File: src/rtl/mem_stage_pkg.sv
// Shared definitions for the memory-access stage: funct3 encodings, the FSM
// state type, and helpers for access size and byte-strobe masks.
package mem_stage_pkg;

    // RISC-V load/store funct3 encodings (size in [1:0], unsigned in [2])
    localparam logic [2:0] F3_B  = 3'b000;
    localparam logic [2:0] F3_H  = 3'b001;
    localparam logic [2:0] F3_W  = 3'b010;
    localparam logic [2:0] F3_D  = 3'b011;
    localparam logic [2:0] F3_BU = 3'b100;
    localparam logic [2:0] F3_HU = 3'b101;
    localparam logic [2:0] F3_WU = 3'b110;

    typedef enum logic [1:0] {
        ST_IDLE   = 2'd0,
        ST_ACCESS = 2'd1,
        ST_DONE   = 2'd2
    } state_t;

    // Map encodings that are illegal for this datapath width onto W.
    function automatic logic [2:0] norm_funct3(input logic [2:0] f3, input int xlen);
        logic [2:0] r;
        r = f3;
        if (f3 == 3'b111) r = F3_W;
        if (xlen < 64 && (f3 == F3_D || f3 == F3_WU)) r = F3_W;
        return r;
    endfunction

    // log2 of the access size in bytes; expects a normalised funct3.
    function automatic logic [1:0] size_log2(input logic [2:0] f3);
        case (f3)
            F3_B, F3_BU: return 2'd0;
            F3_H, F3_HU: return 2'd1;
            F3_D:        return 2'd3;
            default:     return 2'd2;
        endcase
    endfunction

    // Byte-lane mask for an access of 2**sz bytes starting at lane 0.
    function automatic logic [7:0] strobe_mask(input logic [1:0] sz);
        return 8'((16'd1 << (4'd1 << sz)) - 16'd1);
    endfunction

endpackage

File: src/rtl/mem_load_align.sv
// Load data alignment: shifts the addressed bytes down to lane 0, truncates
// to the access size and sign- or zero-extends to the full datapath width.
module mem_load_align
    import mem_stage_pkg::*;
#(
    parameter int XLEN = 32
) (
    input  logic [XLEN-1:0]              read_data,
    input  logic [$clog2(XLEN/8)-1:0]    offset,
    input  logic [2:0]                   funct3,
    output logic [XLEN-1:0]              load_data
);

    logic [XLEN-1:0] shifted;
    logic [XLEN-1:0] keep;
    logic [XLEN-1:0] fill;
    logic [1:0]      sz;
    logic            sign_bit;

    // Shift, mask to size, then fill the upper bits with the extension value.
    always_comb begin
        // NOTE: every signal written here gets a value first, so no path leaves one unassigned and no latch is inferred.
        shifted   = read_data >> {offset, 3'b000};
        sz        = size_log2(funct3);
        keep      = (XLEN'(1) << (7'd8 << sz)) - XLEN'(1);
        sign_bit  = shifted[XLEN-1];
        case (sz)
            2'd0:    sign_bit = shifted[7];
            2'd1:    sign_bit = shifted[15];
            2'd2:    sign_bit = shifted[31];
            default: sign_bit = shifted[XLEN-1];
        endcase
        fill      = (sign_bit && !funct3[2]) ? '1 : '0;
        load_data = (shifted & keep) | (fill & ~keep);
    end

endmodule

File: src/rtl/mem_stage_lsu.sv
// Memory-access stage: accepts one access per ALU_kick_up, drives data memory
// with byte strobes under a ready handshake, and returns aligned load data
// with a one-cycle MEM_kick_up completion pulse.
// Build option: MEM_MISALIGN_TRAP_EN -- when defined, misaligned accesses are
// flagged and skipped; otherwise the address is force-aligned to the size.
module mem_stage_lsu
    import mem_stage_pkg::*;
#(
    parameter int XLEN           = 32,
    parameter int ADDR_WIDTH     = 32,
    parameter int TIMEOUT_CYCLES = 16
) (
    input  logic                  clk,
    input  logic                  reset,
    input  logic [ADDR_WIDTH-1:0] ALU_result,
    input  logic                  ALU_kick_up,
    input  logic [XLEN-1:0]       reg_read_data_2,
    input  logic                  Controller_memwrite,
    input  logic                  Controller_memread,
    input  logic [2:0]            Controller_funct3,
    output logic                  Data_mem_write_enable,
    output logic [ADDR_WIDTH-1:0] Data_mem_write_addr,
    output logic [XLEN-1:0]       Data_mem_write_data,
    output logic [XLEN/8-1:0]     Data_mem_write_strobe,
    output logic                  Data_mem_read_enable,
    output logic [ADDR_WIDTH-1:0] Data_mem_read_addr,
    input  logic [XLEN-1:0]       Data_mem_read_data,
    input  logic                  Data_mem_ready,
    output logic [XLEN-1:0]       MEM_load_data,
    output logic                  MEM_kick_up,
    output logic                  MEM_busy,
    output logic                  MEM_misaligned,
    output logic                  MEM_bus_error
);

    localparam int STRB_W = XLEN / 8;
    localparam int OFF_W  = $clog2(STRB_W);
    localparam int CNT_W  = (TIMEOUT_CYCLES > 0) ? $clog2(TIMEOUT_CYCLES + 1) : 1;

    state_t                state_q, state_d;
    logic [ADDR_WIDTH-1:0] addr_q;
    logic [XLEN-1:0]       data_q;
    logic [2:0]            funct3_q;
    logic                  is_store_q;
    logic                  is_load_q;
    logic [CNT_W-1:0]      wait_cnt_q;
    logic [XLEN-1:0]       load_data_q;
    logic                  bus_error_q;

    logic [2:0]            kick_funct3;
    logic                  kick_mem;
    logic                  kick_misaligned;
    logic [ADDR_WIDTH-1:0] eff_addr;
    logic [OFF_W-1:0]      eff_off;
    logic                  timeout_hit;
    logic                  access_live;
    logic [XLEN-1:0]       aligned_load;

    assign kick_funct3 = norm_funct3(Controller_funct3, XLEN);
    assign kick_mem    = Controller_memwrite | Controller_memread;

`ifdef MEM_MISALIGN_TRAP_EN
    logic misaligned_q;

    assign kick_misaligned = |(ALU_result[OFF_W-1:0] &
                               OFF_W'((1 << size_log2(kick_funct3)) - 1));
    assign eff_addr        = addr_q;
    assign MEM_misaligned  = misaligned_q;

    // Misaligned flag: captured from the incoming access, cleared on each accepted kick.
    always_ff @(posedge clk or posedge reset) begin
        if (reset)
            misaligned_q <= 1'b0;
        else if (state_q == ST_IDLE && ALU_kick_up)
            misaligned_q <= kick_misaligned;
    end
`else
    logic [OFF_W-1:0] low_mask;

    assign kick_misaligned = 1'b0;
    assign low_mask        = OFF_W'((1 << size_log2(funct3_q)) - 1);
    assign eff_addr        = {addr_q[ADDR_WIDTH-1:OFF_W], addr_q[OFF_W-1:0] & ~low_mask};
    assign MEM_misaligned  = 1'b0;
`endif

    assign eff_off     = eff_addr[OFF_W-1:0];
    assign timeout_hit = (TIMEOUT_CYCLES != 0) && (wait_cnt_q == CNT_W'(TIMEOUT_CYCLES));
    assign access_live = (state_q == ST_ACCESS) && !timeout_hit;

    // Memory port: decoded from state so a reset drops the enables at once.
    assign Data_mem_write_enable = access_live && is_store_q;
    assign Data_mem_read_enable  = access_live && is_load_q;
    assign Data_mem_write_addr   = eff_addr;
    assign Data_mem_read_addr    = eff_addr;
    assign Data_mem_write_data   = data_q << {eff_off, 3'b000};
    assign Data_mem_write_strobe = Data_mem_write_enable
                                 ? (STRB_W'(strobe_mask(size_log2(funct3_q))) << eff_off)
                                 : '0;

    assign MEM_kick_up   = (state_q == ST_DONE);
    assign MEM_busy      = (state_q != ST_IDLE);
    assign MEM_load_data = load_data_q;
    assign MEM_bus_error = bus_error_q;

    mem_load_align #(.XLEN(XLEN)) u_load_align (
        .read_data (Data_mem_read_data),
        .offset    (eff_off),
        .funct3    (funct3_q),
        .load_data (aligned_load)
    );

    // FSM state register.
    always_ff @(posedge clk or posedge reset) begin
        if (reset)
            state_q <= ST_IDLE;
        else
            state_q <= state_d;
    end

    // FSM next state: kicks only land in IDLE, ready only matters in ACCESS.
    always_comb begin
        state_d = state_q;
        case (state_q)
            ST_IDLE: begin
                if (ALU_kick_up)
                    state_d = (!kick_mem || kick_misaligned) ? ST_DONE : ST_ACCESS;
            end
            ST_ACCESS: begin
                if (timeout_hit || Data_mem_ready)
                    state_d = ST_DONE;
            end
            ST_DONE:  state_d = ST_IDLE;
            default:  state_d = ST_IDLE;
        endcase
    end

    // Request latch, wait counter, load capture and bus-error flag.
    always_ff @(posedge clk or posedge reset) begin
        // NOTE: the data latches are reset too, so every output reads 0 straight out of reset.
        if (reset) begin
            addr_q      <= '0;
            data_q      <= '0;
            funct3_q    <= '0;
            is_store_q  <= 1'b0;
            is_load_q   <= 1'b0;
            wait_cnt_q  <= '0;
            load_data_q <= '0;
            bus_error_q <= 1'b0;
        end else begin
            // NOTE: non-blocking assignments so every flop samples pre-edge values.
            case (state_q)
                ST_IDLE: begin
                    if (ALU_kick_up) begin
                        addr_q      <= ALU_result;
                        data_q      <= reg_read_data_2;
                        funct3_q    <= kick_funct3;
                        is_store_q  <= Controller_memwrite;
                        is_load_q   <= Controller_memread && !Controller_memwrite;
                        wait_cnt_q  <= '0;
                        bus_error_q <= 1'b0;
                    end
                end
                ST_ACCESS: begin
                    if (timeout_hit)
                        bus_error_q <= 1'b1;
                    else if (Data_mem_ready) begin
                        if (is_load_q)
                            load_data_q <= aligned_load;
                    end else if (TIMEOUT_CYCLES != 0)
                        wait_cnt_q <= wait_cnt_q + CNT_W'(1);
                end
                default: ;
            endcase
        end
    end

endmodule

File: config.mk
export PLATFORM = ihp-sg13g2
export DESIGN_NAME = mem_stage_lsu
export DESIGN_NICKNAME = d
export VERILOG_FILES = /design/src/rtl/mem_stage_pkg.sv /design/src/rtl/mem_load_align.sv /design/src/rtl/mem_stage_lsu.sv
export SDC_FILE = /design/constraint.sdc
export NUM_CORES = 1
export LEC_CHECK = 0
export BUFFER_PORTS_ARGS = -buffer_cell sg13g2_buf_2
export CORE_ASPECT_RATIO = 0.75
export CORE_MARGIN = 22
export CORE_UTILIZATION = 50
export CTS_CLUSTER_DIAMETER = 200
export CTS_CLUSTER_SIZE = 7
export DETAILED_ROUTE_END_ITERATION = 16
export PLACE_DENSITY = 0.85
export SLEW_MARGIN = 20
export SYNTH_ARGS = -nofsm -noshare
export SYNTH_HDL_FRONTEND = slang
export SYNTH_SLANG_ARGS = --single-unit
File: constraint.sdc
create_clock -name clk -period 2.91 [get_ports clk]
set_input_delay 0.1455 -clock clk [delete_from_list [all_inputs] [get_ports clk]]
set_output_delay 0.1455 -clock clk [all_outputs]
set_load 0.1 [all_outputs]
==> results_dict.tcl, run 1 <==
set metrics [dict create \
    status "complete, but fails checks" \
    violations "max-fanout violations" \
    cts_buffer_depth 2 \
    hold_path_class "in2reg" \
    worst_hold_slack_ps 41.0 \
    slew_headroom 0.826 \
    core_area_sq_mm 0.0199 \
    cts_sinks 109 \
    crit_path_frequent_cell "nor2_1" \
    clock_skew_ps 5.37 \
    fmax_ghz 0.512 \
    die_w_um 209 \
    synth_comb_area_leader "multiplexers" \
    ios 243 \
    synth-xor-area-share 0.00143 \
    synthTopCellsByArea "dfrbpq_1 52%, mux2_1 18%, buf_1 6.1%" \
    critPathMaxStageDelay_ps 380 \
    fin_crit_ps 1950 \
    dr_wl_metal3_mm 12.6 \
    grt_start_max_net_pins 17 \
    critPathBufInv 3 \
    post-place-cells 757 \
    dpl.hpwl_mm 21.6 \
    vdd_drop_max_mv 9.31 \
    synth_warnings 1 \
    cts_tree "built" \
    finalSetupViolCount 0 \
    avgRoutedWirePerCell_um 33.4 \
    root_buffer "buf_8" \
    grtUsageTotal 0.0957 \
    synth_top_area_share 0.525 \
    antenna_found_initial 0 \
    metal2_length_mm 12.5 \
    slew_violations 0 \
    grt_first_pass_wirelength_mm 37.5 \
    drtIter0Drc 300 \
    wl_metal4_um 885 \
    die_h_um 168 \
    worstPathRequired_ps 2760 \
    critPathCaptureType "output pin" \
    hold_buffers 0 \
    total_power_mw 10.8 \
    synth_top_area_cell "dfrbpq_1" \
    seq_area_frac_synth 0.525 \
    worstPathCellList "nor2_1, nand2_1, buf_1, nor2_1, a22oi_1, inv_1, buf_2" \
    place_congestion 0.623 \
    routed_wl_mm 26.0 \
    yosys.area_share.simple 0.113 \
    worst_pin_slew_ps 436 \
    drtAntennaViolNets 0 \
    cts_made_buffers 17 \
    grt_pass1_vias 4998 \
    tapCellCount 0 \
    drv_cap 0 \
    synth_mux_area_frac 0.188 \
    fin_crit_sh 0.671 \
    ys_seq_elements 109 \
    syn-instance-count 557 \
    drive_gt1_frac 0.337 \
    synth_area_per_cell_sq_um 18.3 \
    syn2layout_area_growth_pct 25.8 \
    path_delay_family "simple AND/OR/NAND/NOR gates" \
    clk_latency_ps 300 \
    nets 881 \
    row_count 32 \
    grt_overflow 0 \
    tns_ps 0 \
    synth.distinct_cells 31 \
    drv_fanout 1 \
    portBuffers 241 \
    diodes 0 \
    via_count 4709 \
    cpMaxStageDelayCell "nor2_1" \
    initial_core_util 0.512 \
    syn_nets 662 \
    arrival_ps 1810 \
    final_cell_count_no_fill 777 \
    postCtsSetupBuffers 0 \
    die_area_sq_mm 0.0350 \
    drt-pass1-iter-count 4 \
    rsz0062_at_grt "no" \
    ctsResizeCount 0 \
    critical_path_class "reg2out" \
    p_leak_nw 543 \
    final_core_util 0.644 \
    synth-compound-area-share 0.0776 \
    start_kind "register" \
    vias_per_cell 6.06 \
    drc 0 \
    final_hold_viol_count 0 \
    cts.clk_slew.worst_paths_ps 30 \
    path_max_fanout 8 \
    p_per_area_mw_per_mm2 843 \
    fill_cells 944 \
    ctsHtreeMaxLevel 4 \
    synth_area_sq_mm 0.0102 \
]
## through the flow
step           area (sq um)  setup WS (ps)
6_report              12800            959
5_1_grt               12800            822
4_1_cts               12800            944
3_5_place_dp          12000           1260
3_3_place_gp          12000           1300
2_1_floorplan         10200            685
## flip-flops by register name, summed over array words and instances (netlist names)
register and count:
MEM_load_data 32, addr_q 32, data_q 32, wait_cnt_q 5, funct3_q 3, state_q 2
MEM_bus_error 1, is_load_q 1, is_store_q 1
## cells in the mapped netlist
| master | number |
|---|---|
| nand2_1 | 44 |
| nor3_1 | 6 |
| a221oi_1 | 1 |
| a21oi_2 | 1 |
| nand3b_1 | 1 |
| tielo | 1 |
| nand4_1 | 1 |
| nor2b_1 | 3 |
| mux2_1 | 101 |
| or3_1 | 1 |
| and2_1 | 11 |
| inv_1 | 42 |
| or2_1 | 3 |
| nor2_1 | 23 |
| nand2b_1 | 5 |
| inv_4 | 1 |
| nand2b_2 | 1 |
| nand3_1 | 3 |
| nand2_2 | 1 |
| a21oi_1 | 21 |
| and3_1 | 18 |
| a22oi_1 | 33 |
| buf_4 | 2 |
| xor2_1 | 1 |
| nor4_1 | 8 |
| a21o_1 | 11 |
| dfrbpq_1 | 109 |
| o21ai_1 | 8 |
| mux4_1 | 2 |
| buf_2 | 9 |
| buf_1 | 85 |
## power by group
part	switching (mW)	internal (mW)
logic	4.78	1.45
registers	0.343	2.97
clock network	0.424	0.826
total	5.54	5.25
## cell families after synthesis
family | count (synthesis)
buffers and inverters | 139
and+or+nand+nor | 129
DFF | 109
muxes | 103
AOI/OAI and AO/OA | 75
xor gates and xnor gates | 1
other | 1
## worst paths after layout
path                                               start                       endpoint  cells past startpoint  slack [ps]
setup / recovery                 funct3_q[0]$_DFFE_PP0P_        Data_mem_write_data[21]                      7         960
hold / removal                            ALU_result[24]         addr_q[24]$_DFFE_PP0P_                      2          40
setup reg to reg               wait_cnt_q[1]$_DFFE_PP0P_   MEM_load_data[8]$_DFFE_PP0P_                      9        1190
hold reg to reg            MEM_load_data[30]$_DFFE_PP0P_  MEM_load_data[30]$_DFFE_PP0P_                      2         300
max in group asynchronous                          reset  MEM_load_data[25]$_DFFE_PP0P_                      5        1890
min in group asynchronous                          reset         data_q[16]$_DFFE_PP0P_                      2         220
## cells in the final DEF (no fill, tap or decap), types with 2 or more instances in the layout
cell type	n
a22oi_1	33
inv_1	45
buf_1	55
o21ai_1	8
dfrbpq_1	109
or2_1	3
mux2_1	101
nand2_1	44
nor4_1	8
nand3_1	3
buf_2	241
nor2_1	23
mux4_1	2
and3_1	18
a21oi_1	21
buf_16	16
a21o_1	11
nand2b_1	5
nor3_1	6
and2_1	11
nor2b_1	3
## worst reg2reg max path, stage by stage (launching register included)
cell,delay [ps]
dfrbpq_1,220
nor3_1,230
a21oi_2,160
nand3_1,140
buf_1,190
buf_1,180
buf_1,140
buf_1,170
a21oi_1,70
a22oi_1,90
## layer usage
| metal | up-vias | part of all wire | track usage |
|---|---|---|---|
| Metal3 | 143 | 0.48 | 0.165 |
| Metal5 | - | 0.00035 | 0 |
| Metal4 | 2 | 0.034 | 0.00540 |
| Metal1 | 2363 | - | - |
| Metal2 | 2201 | 0.48 | 0.218 |
## cell type report
type / count / area [sq um] / share of cell area
Multi-Input combinational cell: 308 / 3860 / 0.302
Clock inverter: 3 / 16.3 / 0.00128
Clock buffer: 17 / 749 / 0.0586
Timing Repair Buffer: 296 / 2590 / 0.202
Sequential cell: 109 / 5340 / 0.417
Inverter: 43 / 240 / 0.0187
Tie cell: 1 / 7.26 / 0.000567
(Power assumes the default switching activity.)
==> inputs of run 2 (changes only) <==
--- a/config.mk
+++ b/config.mk
@@ -8,11 +8,11 @@
 export BUFFER_PORTS_ARGS = -buffer_cell sg13g2_buf_2
 export CORE_ASPECT_RATIO = 0.75
 export CORE_MARGIN = 22
-export CORE_UTILIZATION = 50
+export CORE_UTILIZATION = 46
 export CTS_CLUSTER_DIAMETER = 200
 export CTS_CLUSTER_SIZE = 7
 export DETAILED_ROUTE_END_ITERATION = 16
-export PLACE_DENSITY = 0.85
+export PLACE_DENSITY = 0.82
 export SLEW_MARGIN = 20
 export SYNTH_ARGS = -nofsm -noshare
 export SYNTH_HDL_FRONTEND = slang
==> constraint.sdc (replaced) <==
create_clock -name clk -period 1.57 [get_ports clk]
set_input_delay 0.0785 -clock clk [delete_from_list [all_inputs] [get_ports clk]]
set_output_delay 0.0785 -clock clk [all_outputs]
set_load 0.1 [all_outputs]
==> run 2 against run 1 <==
The flow still finishes with violations (max-fanout violations). Power increased by 120%. Clock power rose by 86%. Clock-buffer cell count unchanged. Global-route usage rose by 1.3 points. Critical path depth did not move. Sequential power is 86% higher. Register-to-register slack got worse by 1100 ps. Sequential share of layout area fell by 7.6 points. Critical path type unchanged.
==> results_dict.tcl, run 2 (synthesis gave the netlist of run 1 again) <==
set metrics [dict create \
    start_kind "register" \
    hold_depth 3 \
    nets 972 \
    worst_hold_slack_ps 49.1 \
    drtIter0Drc 331 \
    fin_crit_ps 1480 \
    wl_metal4_mm 1.26 \
    row_count 33 \
    layout.cells.most_common "buf_2" \
    path_max_fanout 6 \
    cts_buffer_depth 2 \
    finalSetupViolCount 0 \
    critical_path_class "reg2out" \
    diodes 0 \
    post-place-cells 770 \
    cts_tree "built" \
    worst_pin_slew_ps 305 \
    vdd_drop_max_mv 15.2 \
    arrival_ps 1400 \
    grt_first_pass_wirelength_mm 44.5 \
    core_area_sq_mm 0.0214 \
    tapCellCount 0 \
    rsz0062_at_grt "yes" \
    p_leak_nw 546 \
    status "complete, but fails checks" \
    fin_crit_sh 0.942 \
    drt-pass1-iter-count 4 \
    die_area_sq_mm 0.0373 \
    grt_overflow 0 \
    fmax_ghz 0.676 \
    drv_cap 0 \
    cts_made_buffers 17 \
    die_h_um 173 \
    cts.clk_slew.worst_paths_ps 30 \
    clk_latency_ps 290 \
    vias_per_cell 6.15 \
    critPathCaptureType "output pin" \
    via_count 5339 \
    slew_violations 0 \
    syn2layout_area_growth_pct 53.8 \
    worstPathRequired_ps 1490 \
    dr_wl_metal3_mm 13.5 \
    final_core_util 0.732 \
    hold_path_class "in2reg" \
    dpl.hpwl_mm 22.8 \
    fill_cells 842 \
    routed_wl_mm 30.7 \
    drc 0 \
    grt_start_max_net_pins 17 \
    metal2_length_mm 16.0 \
    clock_skew_ps 5.40 \
    avgRoutedWirePerCell_um 35.4 \
    portBuffers 241 \
    slew_headroom 0.878 \
    die_w_um 216 \
    r2r_cells 6 \
    root_buffer "buf_8" \
    layout_common_cells "215 x buf_2, 109 x dfrbpq_1, 101 x mux2_1, 71 x dlygate4sd3_1, 55 x buf_1" \
    ios 243 \
    place_congestion 0.629 \
    p_per_area_mw_per_mm2 1490 \
    drv_fanout 1 \
    ctsHtreeMaxLevel 4 \
    final_hold_viol_count 0 \
    initial_core_util 0.476 \
    antenna_found_initial 0 \
    drive_gt1_frac 0.339 \
    final_cell_count_no_fill 868 \
    tns_ps 0 \
    drtAntennaViolNets 0 \
    grt_pass1_vias 5530 \
    grtUsageTotal 0.109 \
    violations "max-fanout violations" \
    cts_sinks 109 \
]
run 2: area by class of cell:
cell class,count,area (sq um),share of cell area
timing repair buffer,387,5380,0.344
sequential,109,5340,0.341
multi-input combinational,308,3910,0.250
clock buffer,17,749,0.0479
inverter,43,243,0.0155
clock inverter,3,16.3,0.00104
tie,1,7.26,0.000464
run 2: what timing repair did:
| action | in CTS | in global routing |
|---|---|---|
| hold buffers | 71 | 0 |
| setup buffers | 2 | 5 |
| pin swaps | 0 | 3 |
| resized for setup | 3 | 11 |
| endpoints found under the hold margin | 70 | 0 |
| endpoints found under the setup margin | 15 | 25 |
run 2: metrics by stage:
step	setup WS [ps]	instance area [sq um]	total power, mW
2_1_floorplan	-142	10200	15.6
3_3_place_gp	247	13600	20.5
3_5_place_dp	162	13600	20.7
4_1_cts	-1.85	15600	23.2
5_1_grt	-9.09	15600	24.0
6_report	91.6	15600	23.3
run 2: where the power goes:
part           internal (mW)  total [mW]  switching (mW)
registers               5.50        6.15           0.645
logic                   5.30        14.8            9.55
clock network           1.53        2.32           0.788
total                   12.3        23.3            11.0
run 2: per-layer routing:
| metal | global-route usage | vias up | part of all wire |
|---|---|---|---|
| Metal1 | - | 2545 | - |
| Metal2 | 0.278 | 2586 | 0.52 |
| Metal3 | 0.167 | 206 | 0.44 |
| Metal4 | 0.00429 | 2 | 0.041 |
| Metal5 | 0 | - | 0.0011 |
run 2: path summary, 6_finish.rpt:
kind                                               start                             to  slack (ps)
setup reg to reg                 funct3_q[0]$_DFFE_PP0P_  MEM_load_data[30]$_DFFE_PP0P_         130
min in group asynchronous                          reset         addr_q[28]$_DFFE_PP0P_         180
hold reg to reg            MEM_load_data[10]$_DFFE_PP0P_  MEM_load_data[10]$_DFFE_PP0P_         300
setup / recovery                 funct3_q[0]$_DFFE_PP0P_         Data_mem_write_data[8]          90
max in group asynchronous                          reset   MEM_load_data[0]$_DFFE_PP0P_         960
hold / removal                            Data_mem_ready      wait_cnt_q[4]$_DFFE_PP0P_          50
run 2: critical path, stage by stage, from the launching register on:
cell and delay (ps):
dfrbpq_1 210, nor2_1 120, nand2_2 120, inv_2 130, buf_4 180, nand2_1 80
a21oi_2 130, buf_16 130
==> inputs of run 3 (changes only) <==
--- a/config.mk
+++ b/config.mk
@@ -8,11 +8,11 @@
 export BUFFER_PORTS_ARGS = -buffer_cell sg13g2_buf_2
 export CORE_ASPECT_RATIO = 0.75
 export CORE_MARGIN = 22
-export CORE_UTILIZATION = 46
+export CORE_UTILIZATION = 54
 export CTS_CLUSTER_DIAMETER = 200
 export CTS_CLUSTER_SIZE = 7
 export DETAILED_ROUTE_END_ITERATION = 16
-export PLACE_DENSITY = 0.82
+export PLACE_DENSITY = 0.9
 export SLEW_MARGIN = 20
 export SYNTH_ARGS = -nofsm -noshare
 export SYNTH_HDL_FRONTEND = slang
==> constraint.sdc (replaced) <==
create_clock -name clk -period 1.9 [get_ports clk]
set_input_delay 0.095 -clock clk [delete_from_list [all_inputs] [get_ports clk]]
set_output_delay 0.095 -clock clk [all_outputs]
set_load 0.1 [all_outputs]
==> run 3 against run 2 <==
Largest power group unchanged. Utilization increased by 7.7 points. Register-to-register slack better by 230 ps. Critical path depth is 1 higher. Hold slack worse by 32 ps. Clock-buffer cell count unchanged. Power down 20%. Non-clock buffer count is 20 lower. The run still ends with max-fanout violations unresolved. Global-route usage is 1.0 points higher.
==> results_dict.tcl, run 3 (synthesis gave the netlist of run 1 again) <==
set metrics [dict create \
    status "complete, but fails checks" \
    violations "max-fanout violations" \
    vias_per_cell 6.19 \
    crit_path_frequent_cell "buf_1" \
    start_kind "register" \
    hold_path_class "in2reg" \
    initial_core_util 0.548 \
    die_w_um 202 \
    diodes 0 \
    p_per_area_mw_per_mm2 1250 \
    avgRoutedWirePerCell_um 35.0 \
    cts_made_buffers 17 \
    grt_pass1_vias 5423 \
    row_count 31 \
    vdd_drop_max_mv 10.3 \
    r2r_end "MEM_load_data[15]$_DFFE_PP0P_" \
    use_metal2 0.306 \
    clock_skew_ps 5.44 \
    worstPathRequired_ps 1800 \
    top_usage_layer "Metal2" \
    dp_slack_ps 414 \
    grt_overflow 0 \
    worst_pin_slew_ps 438 \
    layout_common_cells "215 x buf_2, 109 x dfrbpq_1, 101 x mux2_1, 67 x dlygate4sd3_1, 56 x buf_1" \
    via_count 5247 \
    metal2_length_mm 15.3 \
    use_metal4 0.00481 \
    drtAntennaViolNets 0 \
    grt_start_max_net_pins 17 \
    final_cell_area_sq_mm 0.0150 \
    hold_end "is_store_q$_DFFE_PP0P_" \
    fmax_ghz 0.556 \
    rsz0062_at_grt "no" \
    final_core_util 0.809 \
    antenna_found_initial 0 \
    ctsResizeCount 0 \
    ctsHtreeMaxLevel 4 \
    critical_path_class "reg2out" \
    dr_wl_metal3_mm 12.8 \
    critPathCaptureType "output pin" \
    drv_fanout 1 \
    worstPathCellList "nor2_1, nand2_1, buf_1, buf_1, buf_1, nand2_1, a21oi_2, buf_16" \
    path_delay_family "buffers and inverters" \
    grt_first_pass_wirelength_mm 43.6 \
    postCtsSetupBuffers 0 \
    p_leak_nw 400 \
    fill_cells 618 \
    layout.cells.most_common "buf_2" \
    use_metal3 0.183 \
    ios 243 \
    drv_cap 0 \
    fin_crit_sh 0.947 \
    final_hold_viol_count 0 \
    slew_violations 0 \
    fin_crit_ps 1800 \
    root_buffer "buf_8" \
    cts_tree "built" \
    syn2layout_area_growth_pct 47.5 \
    drc 0 \
    place_congestion 0.634 \
    cts.clk_slew.worst_paths_ps 30 \
    wl_metal4_mm 1.55 \
    core_area_sq_mm 0.0186 \
    cpMaxStageDelayCell "dfrbpq_1" \
    cts_buffer_depth 2 \
    portBuffers 241 \
    nets 952 \
    hold_depth 2 \
    hp-start "Controller_memwrite" \
    regToRegSetupSlack_ps 360 \
    path_max_fanout 8 \
    drtIter0Drc 398 \
    routed_wl_mm 29.7 \
    drt-pass1-iter-count 4 \
    r2r-start "state_q[0]$_DFFE_PP0P_" \
    postPlaceCellArea_sq_mm 0.0131 \
    tns_ps 0 \
    tapCellCount 0 \
    fin_ws_ps 101 \
    critPathMaxStageDelay_ps 240 \
    grtUsageTotal 0.119 \
    critPathBufInv 4 \
    r2r_cells 7 \
    clk_latency_ps 300 \
    drive_gt1_frac 0.325 \
    cts_sinks 109 \
    dpl.hpwl_mm 22.1 \
    die_area_sq_mm 0.0330 \
    slew_headroom 0.825 \
    arrival_ps 1700 \
    finalSetupViolCount 0 \
    die_h_um 163 \
]
## run 3: timing repair
action | CTS | global route
endpoints found under the setup margin | 0 | 0
hold buffers | 64 | 3
hold endpoints to repair | 64 | 3
## run 3: worst max-delay path by stage
stage	slack (ps)	startpoint	endpoint	cells after the start
3_5_place_dp	410	funct3_q[1]$_DFFE_PP0P_	MEM_load_data[6]$_DFFE_PP0P_	7
6_report	100	funct3_q[1]$_DFFE_PP0P_	Data_mem_write_data[8]	8
4_1_cts	150	funct3_q[1]$_DFFE_PP0P_	Data_mem_write_data[16]	8
5_1_grt	8	funct3_q[1]$_DFFE_PP0P_	Data_mem_write_data[8]	8
3_3_place_gp	480	funct3_q[1]$_DFFE_PP0P_	MEM_load_data[6]$_DFFE_PP0P_	7
2_1_floorplan	210	funct3_q[1]$_DFFE_PP0P_	Data_mem_write_strobe[3]	5
## run 3: final cells by class
| class | instances | area, sq um | share of cell area |
|---|---|---|---|
| Multi-Input combinational cell | 308 | 3920 | 0.261 |
| Inverter | 43 | 241 | 0.0161 |
| Clock inverter | 3 | 16.3 | 0.00109 |
| Tie cell | 1 | 7.26 | 0.000484 |
| Clock buffer | 17 | 749 | 0.0499 |
| Timing Repair Buffer | 367 | 4740 | 0.316 |
| Sequential cell | 109 | 5340 | 0.356 |
## run 3: layer usage
| metal | share of wire | up-vias |
|---|---|---|
| Metal2 | 0.52 | 2481 |
| Metal5 | 0.00010 | - |
| Metal3 | 0.43 | 255 |
| Metal4 | 0.052 | 2 |
| Metal1 | - | 2509 |
## run 3: power breakdown
part | internal (mW) | switching, mW | total, mW
clock network | 1.26 | 0.651 | 1.92
logic | 3.90 | 7.79 | 11.7
registers | 4.55 | 0.565 | 5.11
total | 9.71 | 9.01 | 18.7
## run 3: stage by stage
step / hold WS [ps] / cells / total power, mW
CTS: 2.78 / 845 / 18.6
global route: 1.68 / 848 / 19.2
detailed placement: 285 / 761 / 16.6
floorplan: 204 / 557 / 12.9
global placement: 281 / 761 / 16.4
finish: 17.0 / 848 / 18.7
